**src/rtl/axil_imem_loader.sv**
```systemverilog
// AXI4-Lite master that turns single valid/ready load/readback commands into
// AW/W/B or AR/R transactions, returning status plus a saturating latency.
module axil_imem_loader #(
  parameter int unsigned ADDR_W = 32,
  parameter int unsigned DATA_W = 32,
  parameter int unsigned LAT_W  = 8
) (
  input  logic                  clk,
  input  logic                  rst,
  input  logic                  cmd_valid,
  output logic                  cmd_ready,
  input  logic                  cmd_we,
  input  logic [ADDR_W-1:0]     cmd_addr,
  input  logic [DATA_W-1:0]     cmd_wdata,
  input  logic [DATA_W/8-1:0]   cmd_wstrb,
  output logic                  rsp_valid,
  input  logic                  rsp_ready,
  output logic                  rsp_we,
  output logic [DATA_W-1:0]     rsp_rdata,
  output logic [1:0]            rsp_resp,
  output logic [LAT_W-1:0]      rsp_lat,
  output logic                  m_aresetn,
  output logic [ADDR_W-1:0]     m_axi_awaddr,
  output logic                  m_axi_awvalid,
  input  logic                  m_axi_awready,
  output logic [DATA_W-1:0]     m_axi_wdata,
  output logic [DATA_W/8-1:0]   m_axi_wstrb,
  output logic                  m_axi_wvalid,
  input  logic                  m_axi_wready,
  input  logic [1:0]            m_axi_bresp,
  input  logic                  m_axi_bvalid,
  output logic                  m_axi_bready,
  output logic [ADDR_W-1:0]     m_axi_araddr,
  output logic                  m_axi_arvalid,
  input  logic                  m_axi_arready,
  input  logic [DATA_W-1:0]     m_axi_rdata,
  input  logic [1:0]            m_axi_rresp,
  input  logic                  m_axi_rvalid,
  output logic                  m_axi_rready
);

  typedef enum logic [2:0] {IDLE, WRITE, WRESP, READ, RDATA, RESP} state_t;

  state_t                state_q, state_d;
  logic [ADDR_W-1:0]     addr_q, addr_d;
  logic [DATA_W-1:0]     wdata_q, wdata_d;
  logic [DATA_W/8-1:0]   wstrb_q, wstrb_d;
  logic                  we_q, we_d;
  logic                  awvalid_q, awvalid_d;
  logic                  wvalid_q, wvalid_d;
  logic [DATA_W-1:0]     rdata_q, rdata_d;
  logic [1:0]            resp_q, resp_d;
  logic [LAT_W-1:0]      lat_q, lat_d;
  logic                  aresetn_q;

  // Ready only once the slave is out of reset too, so no command races m_aresetn.
  assign cmd_ready = (state_q == IDLE) && aresetn_q;

  always_comb begin
    state_d   = state_q;
    addr_d    = addr_q;
    wdata_d   = wdata_q;
    wstrb_d   = wstrb_q;
    we_d      = we_q;
    awvalid_d = awvalid_q;
    wvalid_d  = wvalid_q;
    rdata_d   = rdata_q;
    resp_d    = resp_q;
    lat_d     = lat_q;
    case (state_q)
      IDLE: begin
        if (cmd_valid && cmd_ready) begin
          addr_d  = cmd_addr;
          wdata_d = cmd_wdata;
          wstrb_d = cmd_wstrb;
          we_d    = cmd_we;
          lat_d   = '0;
          if (cmd_we) begin
            awvalid_d = 1'b1;
            wvalid_d  = 1'b1;
            state_d   = WRITE;
          end else begin
            state_d = READ;
          end
        end
      end
      WRITE: begin
        // AW and W retire independently; a channel already done counts as complete.
        awvalid_d = awvalid_q && !m_axi_awready;
        wvalid_d  = wvalid_q && !m_axi_wready;
        if (!awvalid_d && !wvalid_d) state_d = WRESP;
      end
      WRESP: begin
        if (m_axi_bvalid) begin
          resp_d  = m_axi_bresp;
          rdata_d = '0;
          state_d = RESP;
        end
      end
      READ: begin
        if (m_axi_arready) state_d = RDATA;
      end
      RDATA: begin
        if (m_axi_rvalid) begin
          rdata_d = m_axi_rdata;
          resp_d  = m_axi_rresp;
          state_d = RESP;
        end
      end
      RESP: begin
        if (rsp_ready) state_d = IDLE;
      end
      default: state_d = IDLE;
    endcase
    if ((state_q == WRITE || state_q == WRESP || state_q == READ || state_q == RDATA)
        && (lat_q != '1)) begin
      lat_d = lat_q + LAT_W'(1);
    end
  end

  always_ff @(posedge clk) begin
    if (rst) begin
      state_q   <= IDLE;
      addr_q    <= '0;
      wdata_q   <= '0;
      wstrb_q   <= '0;
      we_q      <= 1'b0;
      awvalid_q <= 1'b0;
      wvalid_q  <= 1'b0;
      rdata_q   <= '0;
      resp_q    <= '0;
      lat_q     <= '0;
      aresetn_q <= 1'b0;
    end else begin
      state_q   <= state_d;
      addr_q    <= addr_d;
      wdata_q   <= wdata_d;
      wstrb_q   <= wstrb_d;
      we_q      <= we_d;
      awvalid_q <= awvalid_d;
      wvalid_q  <= wvalid_d;
      rdata_q   <= rdata_d;
      resp_q    <= resp_d;
      lat_q     <= lat_d;
      aresetn_q <= 1'b1;
    end
  end

  assign m_aresetn     = aresetn_q;
  assign m_axi_awaddr  = addr_q;
  assign m_axi_awvalid = awvalid_q;
  assign m_axi_wdata   = wdata_q;
  assign m_axi_wstrb   = wstrb_q;
  assign m_axi_wvalid  = wvalid_q;
  assign m_axi_bready  = (state_q == WRESP);
  assign m_axi_araddr  = addr_q;
  assign m_axi_arvalid = (state_q == READ);
  assign m_axi_rready  = (state_q == RDATA);
  assign rsp_valid     = (state_q == RESP);
  assign rsp_we        = we_q;
  assign rsp_rdata     = rdata_q;
  assign rsp_resp      = resp_q;
  assign rsp_lat       = lat_q;

endmodule

```
**config.mk**
```make
export PLATFORM = asap7
export DESIGN_NAME = axil_imem_loader
export DESIGN_NICKNAME = d
export VERILOG_FILES = /design/src/rtl/axil_imem_loader.sv
export SDC_FILE = /design/constraint.sdc
export NUM_CORES = 1
export LEC_CHECK = 0
export ABC_AREA = 1
export ABC_CLOCK_PERIOD_IN_PS = 430
export BUFFER_PORTS_ARGS = -buffer_cell BUFx3_ASAP7_75t_R
export CAP_MARGIN = 40
export CORE_MARGIN = 1
export CORE_UTILIZATION = 45
export CORNER = WC
export CTS_BUF_LIST = BUFx4_ASAP7_75t_R BUFx8_ASAP7_75t_R BUFx16f_ASAP7_75t_R
export DETAILED_ROUTE_END_ITERATION = 8
export PLACE_DENSITY = 0.76
export SKIP_CTS_REPAIR_TIMING = 1
export SLEW_MARGIN = 5
export SYNTH_ARGS = -nofsm -noshare
export SYNTH_HDL_FRONTEND = slang
export SYNTH_SLANG_ARGS = --single-unit
```
**constraint.sdc**
```tcl
# times in ps, capacitances in fF
create_clock -name clk -period 430 [get_ports clk]
set_clock_uncertainty 15 [all_clocks]
set_input_delay 43 -clock clk [delete_from_list [all_inputs] [get_ports clk]]
set_output_delay 43 -clock clk [all_outputs]
set_load 0.5 [all_outputs]
```
[Yosys cells after proc, flatten, opt, wreduce, memory -nomap -nowiden]
Cells that the tools add are included.
Operators by class
  $add $sub $neg: 1
  equal/unequal tests: 13
  muxes and demuxes: 22
  reductions and logical operators: 23
Operators with widths (number)
  32-bit 2-to-1 mux: 2
  32-bit case mux with 2 select lines: 1
  8-bit 2-to-1 mux: 3
  3-bit 2-to-1 mux: 6
  3-bit case mux with 6 select lines: 1
  8-bit by 1-bit adder with 8-bit output, second input constant: 1
  2-bit != test, second input constant: 4
  8-bit != test, second input constant: 1
  2-bit nonzero test: 4
  3-bit by 2-bit equality test with 1-bit output, second input constant: 2
  3-bit equality test, second input constant: 2
  1-bit logical AND: 6
  2-bit 2-to-1 mux: 3
  2-bit by 1-bit != test with 1-bit output, second input constant: 3
  3-bit AND reduction: 2
  6-bit AND reduction: 1
  1-bit logical NOT: 4
  1-bit case mux with 2 select lines: 2
  2-bit case mux with 2 select lines: 1
  2-bit AND reduction: 2
  3-bit by 1-bit equality test with 1-bit output, second input constant: 1
  3-bit logical NOT: 1
  1-bit logical OR: 3
  1-bit 2-to-1 mux: 3
Storage, ports and cells
  register bits after elaboration: 117
  input bits: 114
  logic and storage cells: 70

[Depth between registers and ports, before layout]
Gate-level depths: netlist of run 1.
  depth after elaboration: 7
  depth in mapped cells: 9

[Worst setup path before layout of run 1]
OpenSTA, ideal clock, no wires.
  path kind: reg2reg
  from: reg state_q[1]
  to: reg wdata_q[11], in the netlist m_axi_wdata[11]
  setup time: 28.4 ps
  data arrival time: 351.4 ps
  data required time: 386.6 ps
  path slack: 35.3 ps
  stages on the path, launching flop included: 7
  cells stage by stage: DFFHQNx1 > AND2x2 > AND4x1 > BUFx3 > BUFx3 > OA21x2 > OA21x2
On the way
  longest elaborated chain between the ends: 4
RTL lines
  start, declared: line 44  | state_t state_q, state_d;
  start signal, assigned: line 135  | state_q <= state_d;
  3-bit logical NOT (*): line 57, 70
  1-bit logical AND: line 57  | assign cmd_ready = (state_q == IDLE) && aresetn_q;
  1-bit logical AND: line 72  | if (cmd_valid && cmd_ready) begin
  2-bit AND reduction (no source line) (*)
  end signal, assigned: line 137  | wdata_q <= wdata_d;
  end, declared: line 46  | logic [DATA_W-1:0] wdata_q, wdata_d;
Every way passes the cells marked *; elsewhere a longest branch is shown, timed or not.
A chain may end at the register's enable or synchronous reset.

[Worst setup path after layout of run 1]
  from: reg state_q[0]
  to: out m_axi_rready
On the way
  longest elaborated chain between the ends: 1
RTL lines
  3-bit equality test: line 158  | assign m_axi_rready = (state_q == RDATA);
  end, declared: line 39  | output logic m_axi_rready
No other way between the ends.

==> summary.md, run 1 <==
| Metric | Value |
|---|---|
| Status | `finished with violations` |
| Failing checks | `negative hold slack, negative setup slack` |
| Max Fclk | `2.17 GHz` |
| Fin. max-slew vios | `0` |
| Cell Int Power | `0.893 mW` |
| Global-route wire length before repair | `2.91 mm` |
| Area leader, netlist | `DFFHQNx1` |
| 1st-iter DRT viols | `70` |
| Combinational Power Share | `0.385` |
| H-tree depth | `4` |
| Tmin final | `460 ps` |
| Top cell type's share of synthesized area | `0.436` |
| Fill cells | `667` |
| R2r setup slk | `-13 ps` |
| Clk buf depth | `2` |
| Final net count | `1197` |
| Sw Pwr | `0.369 mW` |
| Synth warnings | `1` |
| Sw Share | `0.292` |
| CP endpoint kind | `output pin` |
| # IOs | `265` |
| CTS Sinks | `117` |
| Buffers on Ports | `264` |
| Worst EP arrival | `402 ps` |
| DR WL M4 | `296 um` |
| Max rail drop VDD | `3.92 mV` |
| RSZ-0062 raised after global routing | `true` |
| # rows | `48` |
| Syn avg cell area | `0.126 sq um` |
| Mapped Cells | `620` |
| Mapped Area | `78.2 sq um` |
| Sequential-to-total area share from yosys stat | `0.436` |
| Core box area | `170 sq um` |
| GRT Util Overall | `0.0981` |
| Fin crit share | `1.07` |
| Distinct cells, synth | `26` |
| Seq pwr share | `0.280` |
| Most common cell after layout, fill and taps aside | `BUFx3` |
| Static Leakage | `2020 nW` |
| DRT antenna net count | `0` |
| Final hold violation count | `116` |
| Clk pwr share | `0.335` |
| Vias in the first global route | `6015` |
| WHS | `-94.3 ps` |
| Startpoint types | `flop` |
| Full die area | `230 sq um` |
| Overflow after GRT | `0` |
| Via/cell ratio | `6.06` |
| Grt M3 use | `0.172` |
| GRT Max-Usage Layer | `M2` |
| Gp weighted congestion | `0.580` |
| Worst Hold Class | `in -> reg` |
| Root Driver | `BUFx4` |
| Final wirelength | `2.25 mm` |
| M2 Wirelength | `740 um` |
| Largest cells by area after synthesis | `DFFHQNx1 44%, OA21x2 19%, INVx1 7.2%, AOI22x1 6.2%, NOR2x1 5.1%` |
| Critical path peak fanout | `4` |
| Clk pin slew, worst setup/hold paths | `21 ps` |
| TritonRoute pass-1 iters | `4` |
| Worst-Skew Late Latency | `155 ps` |
| Drt wl/cell | `1.88 um` |
| Slew Limit Headroom | `0.246` |
| Remaining routing DRC violations | `0` |
| M2 Use GR | `0.207` |
| M3 wire length | `1.11 mm` |
| TritonCTS clock tree | `built` |
| Pwr/cell area | `9880 mW/mm^2` |
| GR Util M4 | `0.0600` |
| Post-synthesis register bit count | `117` |
| Worst Tran Pin Value | `241 ps` |
| Final core utilization | `0.752` |
| Setup-failing EPs final | `47` |
| CTS buffer count | `17` |
| Hpwl dp | `1.47 mm` |
| Initial core utilization | `0.460` |
| Die Y | `15.2 um` |
| Worst setup margin | `-30.4 ps` |
| Setup CP Type | `reg -> out` |
| Most frequent cells in the layout | `275 x BUFx3, 214 x BUFx2, 144 x OA21x2` |
| Synth Net Count | `734` |
| Share of cells above drive strength 1 | `0.659` |
| Critical Path RT | `372 ps` |
| Largest net degree at the start of global routing | `45` |
| Vias | `7222` |
| Area growth, synth to finish | `63.6%` |
| Antenna Cells | `0` |
| Maxcap violations | `0` |
| Die Wd | `15.2 um` |
## power groups by stage
stage / registers [mW] / logic, mW / clock network [mW]
floorplan: 0.361 / 0.283 / 0
global placement: 0.364 / 0.396 / 0
detailed placement: 0.364 / 0.400 / 0
CTS: 0.356 / 0.402 / 0.427
global route: 0.356 / 0.508 / 0.437
finish: 0.354 / 0.486 / 0.423
## synthesized netlist by cell type (all sizes together)
cell type / count
NAND3: 10
AND4: 2
BUF: 69
INV: 133
AOI211: 1
AOI22: 33
NAND2: 18
AND2: 5
AOI21: 18
AND3: 2
OA211: 2
OAI22: 1
OA21: 144
AO21: 9
XOR2: 1
DFFHQN: 117
OAI21: 6
NOR2: 49
## registers in the layout, indices dropped and copies added (netlist names), 2 cells and up
register,count
m_axi_wstrb,4
m_axi_araddr,32
rsp_rdata,32
rsp_lat,8
m_axi_wdata,32
rsp_resp,2
state_q,3
## worst max-delay path: stages, from the launching register on
cell and delay, ps:
DFFHQNx1 96, BUFx3 42, NAND2x2 25, NOR2x2 25
BUFx3 34, BUFx6f 25
## layout make-up
type,instances,area (sq um),share of cell area
clock buffers,24,7.12,0.0556
clock inverters,8,0.991,0.00775
inverters,133,5.95,0.0465
multi-input cells,301,33.1,0.259
flip-flops and latches,117,34.1,0.267
well taps,96,2.80,0.0219
repair buffers,513,43.8,0.342
## worst paths after layout
| kind | endpoint | from | depth (start not counted) |
|---|---|---|---|
| worst max-delay path | m_axi_rready | state_q[0]$_SDFFE_PP0P_ | 5 |
| worst min register to register | rsp_lat[6]$_SDFFE_PP0P_ | rsp_lat[6]$_SDFFE_PP0P_ | 1 |
| worst max register to register | m_axi_wdata[31]$_SDFFE_PP0P_ | state_q[0]$_SDFFE_PP0P_ | 8 |
| worst min-delay path | rsp_rdata[17]$_SDFFE_PP0P_ | m_axi_rdata[17] | 3 |
## metal layers
layer,vias up,part of all wire
M1,2862,-
M5,0,0.046
M2,3698,0.33
M7,-,0
M3,524,0.49
M4,138,0.13
M6,0,0
## stage by stage
| step | power (mW) | setup TNS [ps] | cell area (sq um) | cells | setup WS, ps |
|---|---|---|---|---|---|
| after floorplan | 0.644 | 0 | 78.2 | 620 | 35.3 |
| after global placement | 0.759 | 0 | 101 | 933 | 18.7 |
| after detailed placement | 0.764 | 0 | 101 | 933 | 11.7 |
| after CTS | 1.18 | -294 | 109 | 965 | -90.4 |
| after global routing | 1.30 | -841 | 128 | 1192 | -45.3 |
| final | 1.26 | -392 | 128 | 1192 | -30.4 |
## cells by family after synthesis
family / Yosys count / share of synthesized area
XOR/XNOR: 1 / 0.00205
buffers and inverters: 202 / 0.148
AO/OA/AOI/OAI: 214 / 0.303
AND/OR/NAND/NOR: 86 / 0.111
flip-flops: 117 / 0.436
Power figures use the tool's default switching activity.
==> run 2: changes to the inputs <==
- SETUP_SLACK_MARGIN: not set -> 10.0
==> run 2 against run 1 <==
  * The flow still finishes with violations (negative hold slack, negative setup slack)
  * Count of clock-buffer cells in the layout stayed put
  * Non-clock buffer count is 12 higher
  * Critical path depth stayed put
  * Sequential power hardly changed
  * Maximum frequency is 0.36% higher
  * Design area is 2.1% higher
  * Total power is 2.9% higher
  * Final cell count is 1.1% higher
  * Setup slack better by 1.6 ps
  * First-iteration DRC count is 4.3% higher
  * Combinational power is 7.4% higher
  * Critical endpoint unchanged
  * Largest cell class unchanged
  * Highest routed layer unchanged
==> summary.md, run 2 (synthesized netlist as in run 1, its figures left out) <==
| Metric | Value |
|---|---|
| Status | `finished with violations` |
| Failing checks | `negative hold slack, negative setup slack` |
| DRT antenna net count | `0` |
| Maxcap violations | `0` |
| Via/cell ratio | `6.18` |
| Die Wd | `15.2 um` |
| GRT Util Overall | `0.0981` |
| # IOs | `265` |
| Setup-failing EPs final | `41` |
| Fin. max-slew vios | `0` |
| CTS buffer count | `17` |
| Worst EP arrival | `401 ps` |
| # rows | `48` |
| CP bufs+invs | `3` |
| 1st-iter DRT viols | `73` |
| Setup CP Type | `reg -> out` |
| TritonCTS clock tree | `built` |
| TritonRoute pass-1 iters | `4` |
| Max rail drop VDD | `4.55 mV` |
| Overflow after GRT | `0` |
| Worst setup margin | `-28.8 ps` |
| Sequence of cells on the critical path | `BUFx3, NAND2x2, NOR2x2, BUFx3, BUFx6f` |
| Die Y | `15.2 um` |
| CTS Sinks | `117` |
| Critical path peak fanout | `4` |
| Hpwl dp | `1.47 mm` |
| CP endpoint kind | `output pin` |
| Antenna Cells | `0` |
| Max Fclk | `2.18 GHz` |
| Most common cell after layout, fill and taps aside | `BUFx3` |
| Clk buf depth | `2` |
| Worst Hold Class | `in -> reg` |
| H-tree depth | `4` |
| Fin crit share | `1.07` |
| Worst path max stage delay | `96 ps` |
| Initial core utilization | `0.460` |
| Startpoint types | `flop` |
| Most frequent cells in the layout | `275 x BUFx3, 220 x BUFx2, 144 x OA21x2` |
| Final net count | `1210` |
| Pwr/cell area | `9960 mW/mm^2` |
| Clk pin slew, worst setup/hold paths | `21 ps` |
| Static Leakage | `2070 nW` |
| Vias in the first global route | `6015` |
| Share of cells above drive strength 1 | `0.668` |
| Post-Place Cells | `933` |
| Crit-path most repeated cell | `BUFx3` |
| Area growth, synth to finish | `67.1%` |
| WHS | `-90.7 ps` |
| Final wirelength | `2.32 mm` |
| Final core utilization | `0.768` |
| M3 wire length | `1.16 mm` |
| Kind of cell adding the most delay to the critical path | `buffers and inverters` |
| Fin cells | `1205` |
| Worst Tran Pin Value | `245 ps` |
| Largest net degree at the start of global routing | `45` |
| Total design power | `1.30 mW` |
| Tmin final | `459 ps` |
| RSZ-0062 raised after global routing | `true` |
| Final hold violation count | `116` |
| Slew Limit Headroom | `0.235` |
| Vias | `7447` |
| Buffers on Ports | `264` |
| DR WL M4 | `287 um` |
| Root Driver | `BUFx4` |
| M2 Wirelength | `768 um` |
| Crit path max-delay cell type | `DFFHQNx1` |
| Critical Path RT | `372 ps` |
| Gp weighted congestion | `0.580` |
| Worst-Skew Late Latency | `155 ps` |
| Full die area | `230 sq um` |
| Drt wl/cell | `1.92 um` |
| Core box area | `170 sq um` |
| Remaining routing DRC violations | `0` |
| Global-route wire length before repair | `2.91 mm` |
## run 2: changes by cell type in the layout (fill, tap and decap cells not counted)
cell     previous run  this run
BUFx2             214       220
NOR2x1             44        43
BUFx5               1         0
INVx4               0         2
AND2x4              1         2
INVx2               6         5
BUFx12f             6        10
INVx3               3         2
NOR2x2              5         6
NAND3x2             0         5
BUFx6f             16        19
NAND3x1            10         5
## run 2: final timing paths
path                           startpoint                      endpoint  slack, ps  cells after the start
setup / recovery  state_q[0]$_SDFFE_PP0P_                  m_axi_rready        -29                      5
hold / removal              cmd_wdata[11]  m_axi_wdata[11]$_SDFFE_PP0P_        -91                      2
setup reg to reg  state_q[0]$_SDFFE_PP0P_  m_axi_wdata[16]$_SDFFE_PP0P_        -11                      8
hold reg to reg   rsp_lat[6]$_SDFFE_PP0P_       rsp_lat[6]$_SDFFE_PP0P_         75                      1
## run 2: metrics by stage
stage / cell area [sq um] / worst slack, ps / TNS [ps]
2_1_floorplan: 78.2 / 35.3 / 0
3_3_place_gp: 101 / 18.7 / 0
3_5_place_dp: 101 / 11.7 / 0
4_1_cts: 109 / -90.4 / -294
5_1_grt: 131 / -43.9 / -994
6_report: 131 / -28.8 / -407
## run 2: cell type report
class | count | area, sq um
Sequential cell | 117 | 34.1
Multi-Input combinational cell | 302 | 34.0
Tap cell | 96 | 2.80
Timing Repair Buffer | 525 | 45.6
Clock inverter | 8 | 0.991
Clock buffer | 24 | 7.12
Inverter | 133 | 5.99
Fill cell | 651 | 39.5
## run 2: power breakdown
part / leakage [nW] / internal (mW) / switching, mW
clock network: 168 / 0.292 / 0.132
logic: 1590 / 0.286 / 0.235
registers: 310 / 0.336 / 0.0182
total: 2070 / 0.914 / 0.385
## run 2: per-layer routing
metal	track usage	share of wire
M2	0.207	0.33
M3	0.172	0.50
M4	0.0600	0.12
M5	0.0461	0.041
M6	0	0
M7	0	0
==> run 3: changes to the inputs <==
- CORE_UTILIZATION: 45 -> 40
- PLACE_DENSITY: 0.76 -> 0.71
==> run 3 against run 2 <==
  * The flow still finishes with violations (negative hold slack, negative setup slack)
  * Global-route usage is 1.4 points lower
  * Count of clock-buffer cells in the layout is 1 lower
  * Largest cell class unchanged
  * Setup slack better by 14 ps
  * Critical path type unchanged
  * Wire length is 12% lower
  * Critical path depth stayed put
  * Register-to-register slack better by 4 ps
  * Design area is 4.0% lower
  * Final cell count is 1.3% lower
  * Die area is 11% higher
  * Sequential cell count stayed put
  * Via count is 5.7% lower
  * Clock power is 5.2% lower
  * Largest power group unchanged
==> summary.md, run 3 (synthesized netlist as in run 1, its figures left out) <==
| Metric | Value |
|---|---|
| Critical Path Stages | `5` |
| Overflow after GRT | `0` |
| Fill cells | `889` |
| Post-Place Cells | `937` |
| Critical Path RT | `372 ps` |
| Pwr/cell area | `9660 mW/mm^2` |
| Maxcap violations | `0` |
| Antenna Cells | `0` |
| H-tree depth | `4` |
| Startpoint types | `flop` |
| # rows | `51` |
| TritonRoute pass-1 iters | `2` |
| Buffers on Ports | `264` |
| Crit path max-delay cell type | `DFFHQNx1` |
| Total design power | `1.21 mW` |
| # IOs | `265` |
| Placed cell area | `101 sq um` |
| Failing checks | `negative hold slack, negative setup slack` |
| Clk buf depth | `2` |
| CTS Sinks | `117` |
| Max rail drop VDD | `4.13 mV` |
| Vias | `7024` |
| Hold Path Depth | `2` |
| Die Y | `16.0 um` |
| Kind of cell adding the most delay to the critical path | `flip-flops` |
| Reg2Reg Depth | `7` |
| Setup TNS | `-66.3 ps` |
| Full die area | `255 sq um` |
| CTS buffer count | `17` |
| Worst setup margin | `-14.4 ps` |
| Final net count | `1188` |
| Worst EP arrival | `386 ps` |
| 1st-iter DRT viols | `142` |
| CP bufs+invs | `3` |
| Status | `finished with violations` |
| Area growth, synth to finish | `60.4%` |
| GRT Util Overall | `0.0837` |
| Initial core utilization | `0.407` |
| Worst Tran Pin Value | `152 ps` |
| TritonCTS clock tree | `built` |
| Crit-path most repeated cell | `BUFx3` |
| Static Leakage | `1940 nW` |
| Most common cell after layout, fill and taps aside | `BUFx3` |
| Sequential cell area | `34.1 sq um` |
| Core box area | `192 sq um` |
| Final hold violation count | `116` |
| Slew Limit Headroom | `0.526` |
| Root Driver | `BUFx4` |
| Area occupied by multi-input gates | `32.9 sq um` |
| DR WL M4 | `277 um` |
| Global-route wire length before repair | `2.78 mm` |
| Via/cell ratio | `5.91` |
| Setup-failing EPs final | `11` |
| Largest net degree at the start of global routing | `45` |
| Gp weighted congestion | `0.571` |
| Remaining routing DRC violations | `0` |
| Final wirelength | `2.05 mm` |
| Share of cells above drive strength 1 | `0.651` |
| CP endpoint kind | `output pin` |
| Tmin final | `444 ps` |
| Hpwl dp | `1.38 mm` |
| Setup CP Type | `reg -> out` |
| Fin. max-slew vios | `0` |
| M3 wire length | `913 um` |
| Vias in the first global route | `5610` |
| RSZ-0062 raised after global routing | `true` |
| Fin crit share | `1.03` |
| Drt wl/cell | `1.72 um` |
| Worst path max stage delay | `101 ps` |
| Die Wd | `16.0 um` |
| Fin cells | `1189` |
| Worst-Skew Late Latency | `154 ps` |
| Critical path peak fanout | `4` |
| Worst Hold Class | `in -> reg` |
| M2 Wirelength | `751 um` |
| Pre-CTS setup slack | `18.8 ps` |
| Clk pin slew, worst setup/hold paths | `20 ps` |
| Fin area | `125 sq um` |
| DRT antenna net count | `0` |
| Most frequent cells in the layout | `268 x BUFx3, 220 x BUFx2, 144 x OA21x2` |
| Final core utilization | `0.654` |
| Sequence of cells on the critical path | `BUFx3, NOR2x2, NAND2x2, INVx1, BUFx3` |
| WHS | `-91.2 ps` |
| Max Fclk | `2.25 GHz` |
[run 3: cell count changes in the layout (fill, tap and decap cells not counted), sizes merged]
cell / change
AND2: -1
INV: +2
CKINVDC: -1
BUF: -22
[run 3: area by class of cell]
| cell class | count | share of cell area |
|---|---|---|
| clock buffers | 23 | 0.0542 |
| clock inverters | 9 | 0.00523 |
| inverters | 133 | 0.0477 |
| multi-input cells | 301 | 0.262 |
| flip-flops and latches | 117 | 0.272 |
| well taps | 102 | 0.0237 |
| repair buffers | 504 | 0.335 |
[run 3: report_power, final]
part           internal [mW]  switching, mW  total, mW
sequential             0.336         0.0173      0.353
combinational          0.246          0.209      0.456
clock                  0.277          0.124      0.402
[run 3: path summary, 6_finish.rpt]
path / start / to / slack (ps)
max reg2reg: state_q[2]$_SDFFE_PP0P_ / rsp_lat[0]$_SDFFE_PP0P_ / -7
min reg2reg: rsp_lat[6]$_SDFFE_PP0P_ / rsp_lat[6]$_SDFFE_PP0P_ / 75
min: cmd_addr[27] / m_axi_araddr[27]$_SDFFE_PP0P_ / -91
max: state_q[1]$_SDFFE_PP0P_ / m_axi_arvalid / -14
[run 3: metal layers]
layer  part of all wire  vias up  global-route usage
M7                    0        -                   0
M6                    0        0                   0
M5                0.052        0              0.0383
M4                 0.14      135              0.0615
M3                 0.45      452               0.129
M2                 0.37     3593               0.190
M1                    -     2844                   -
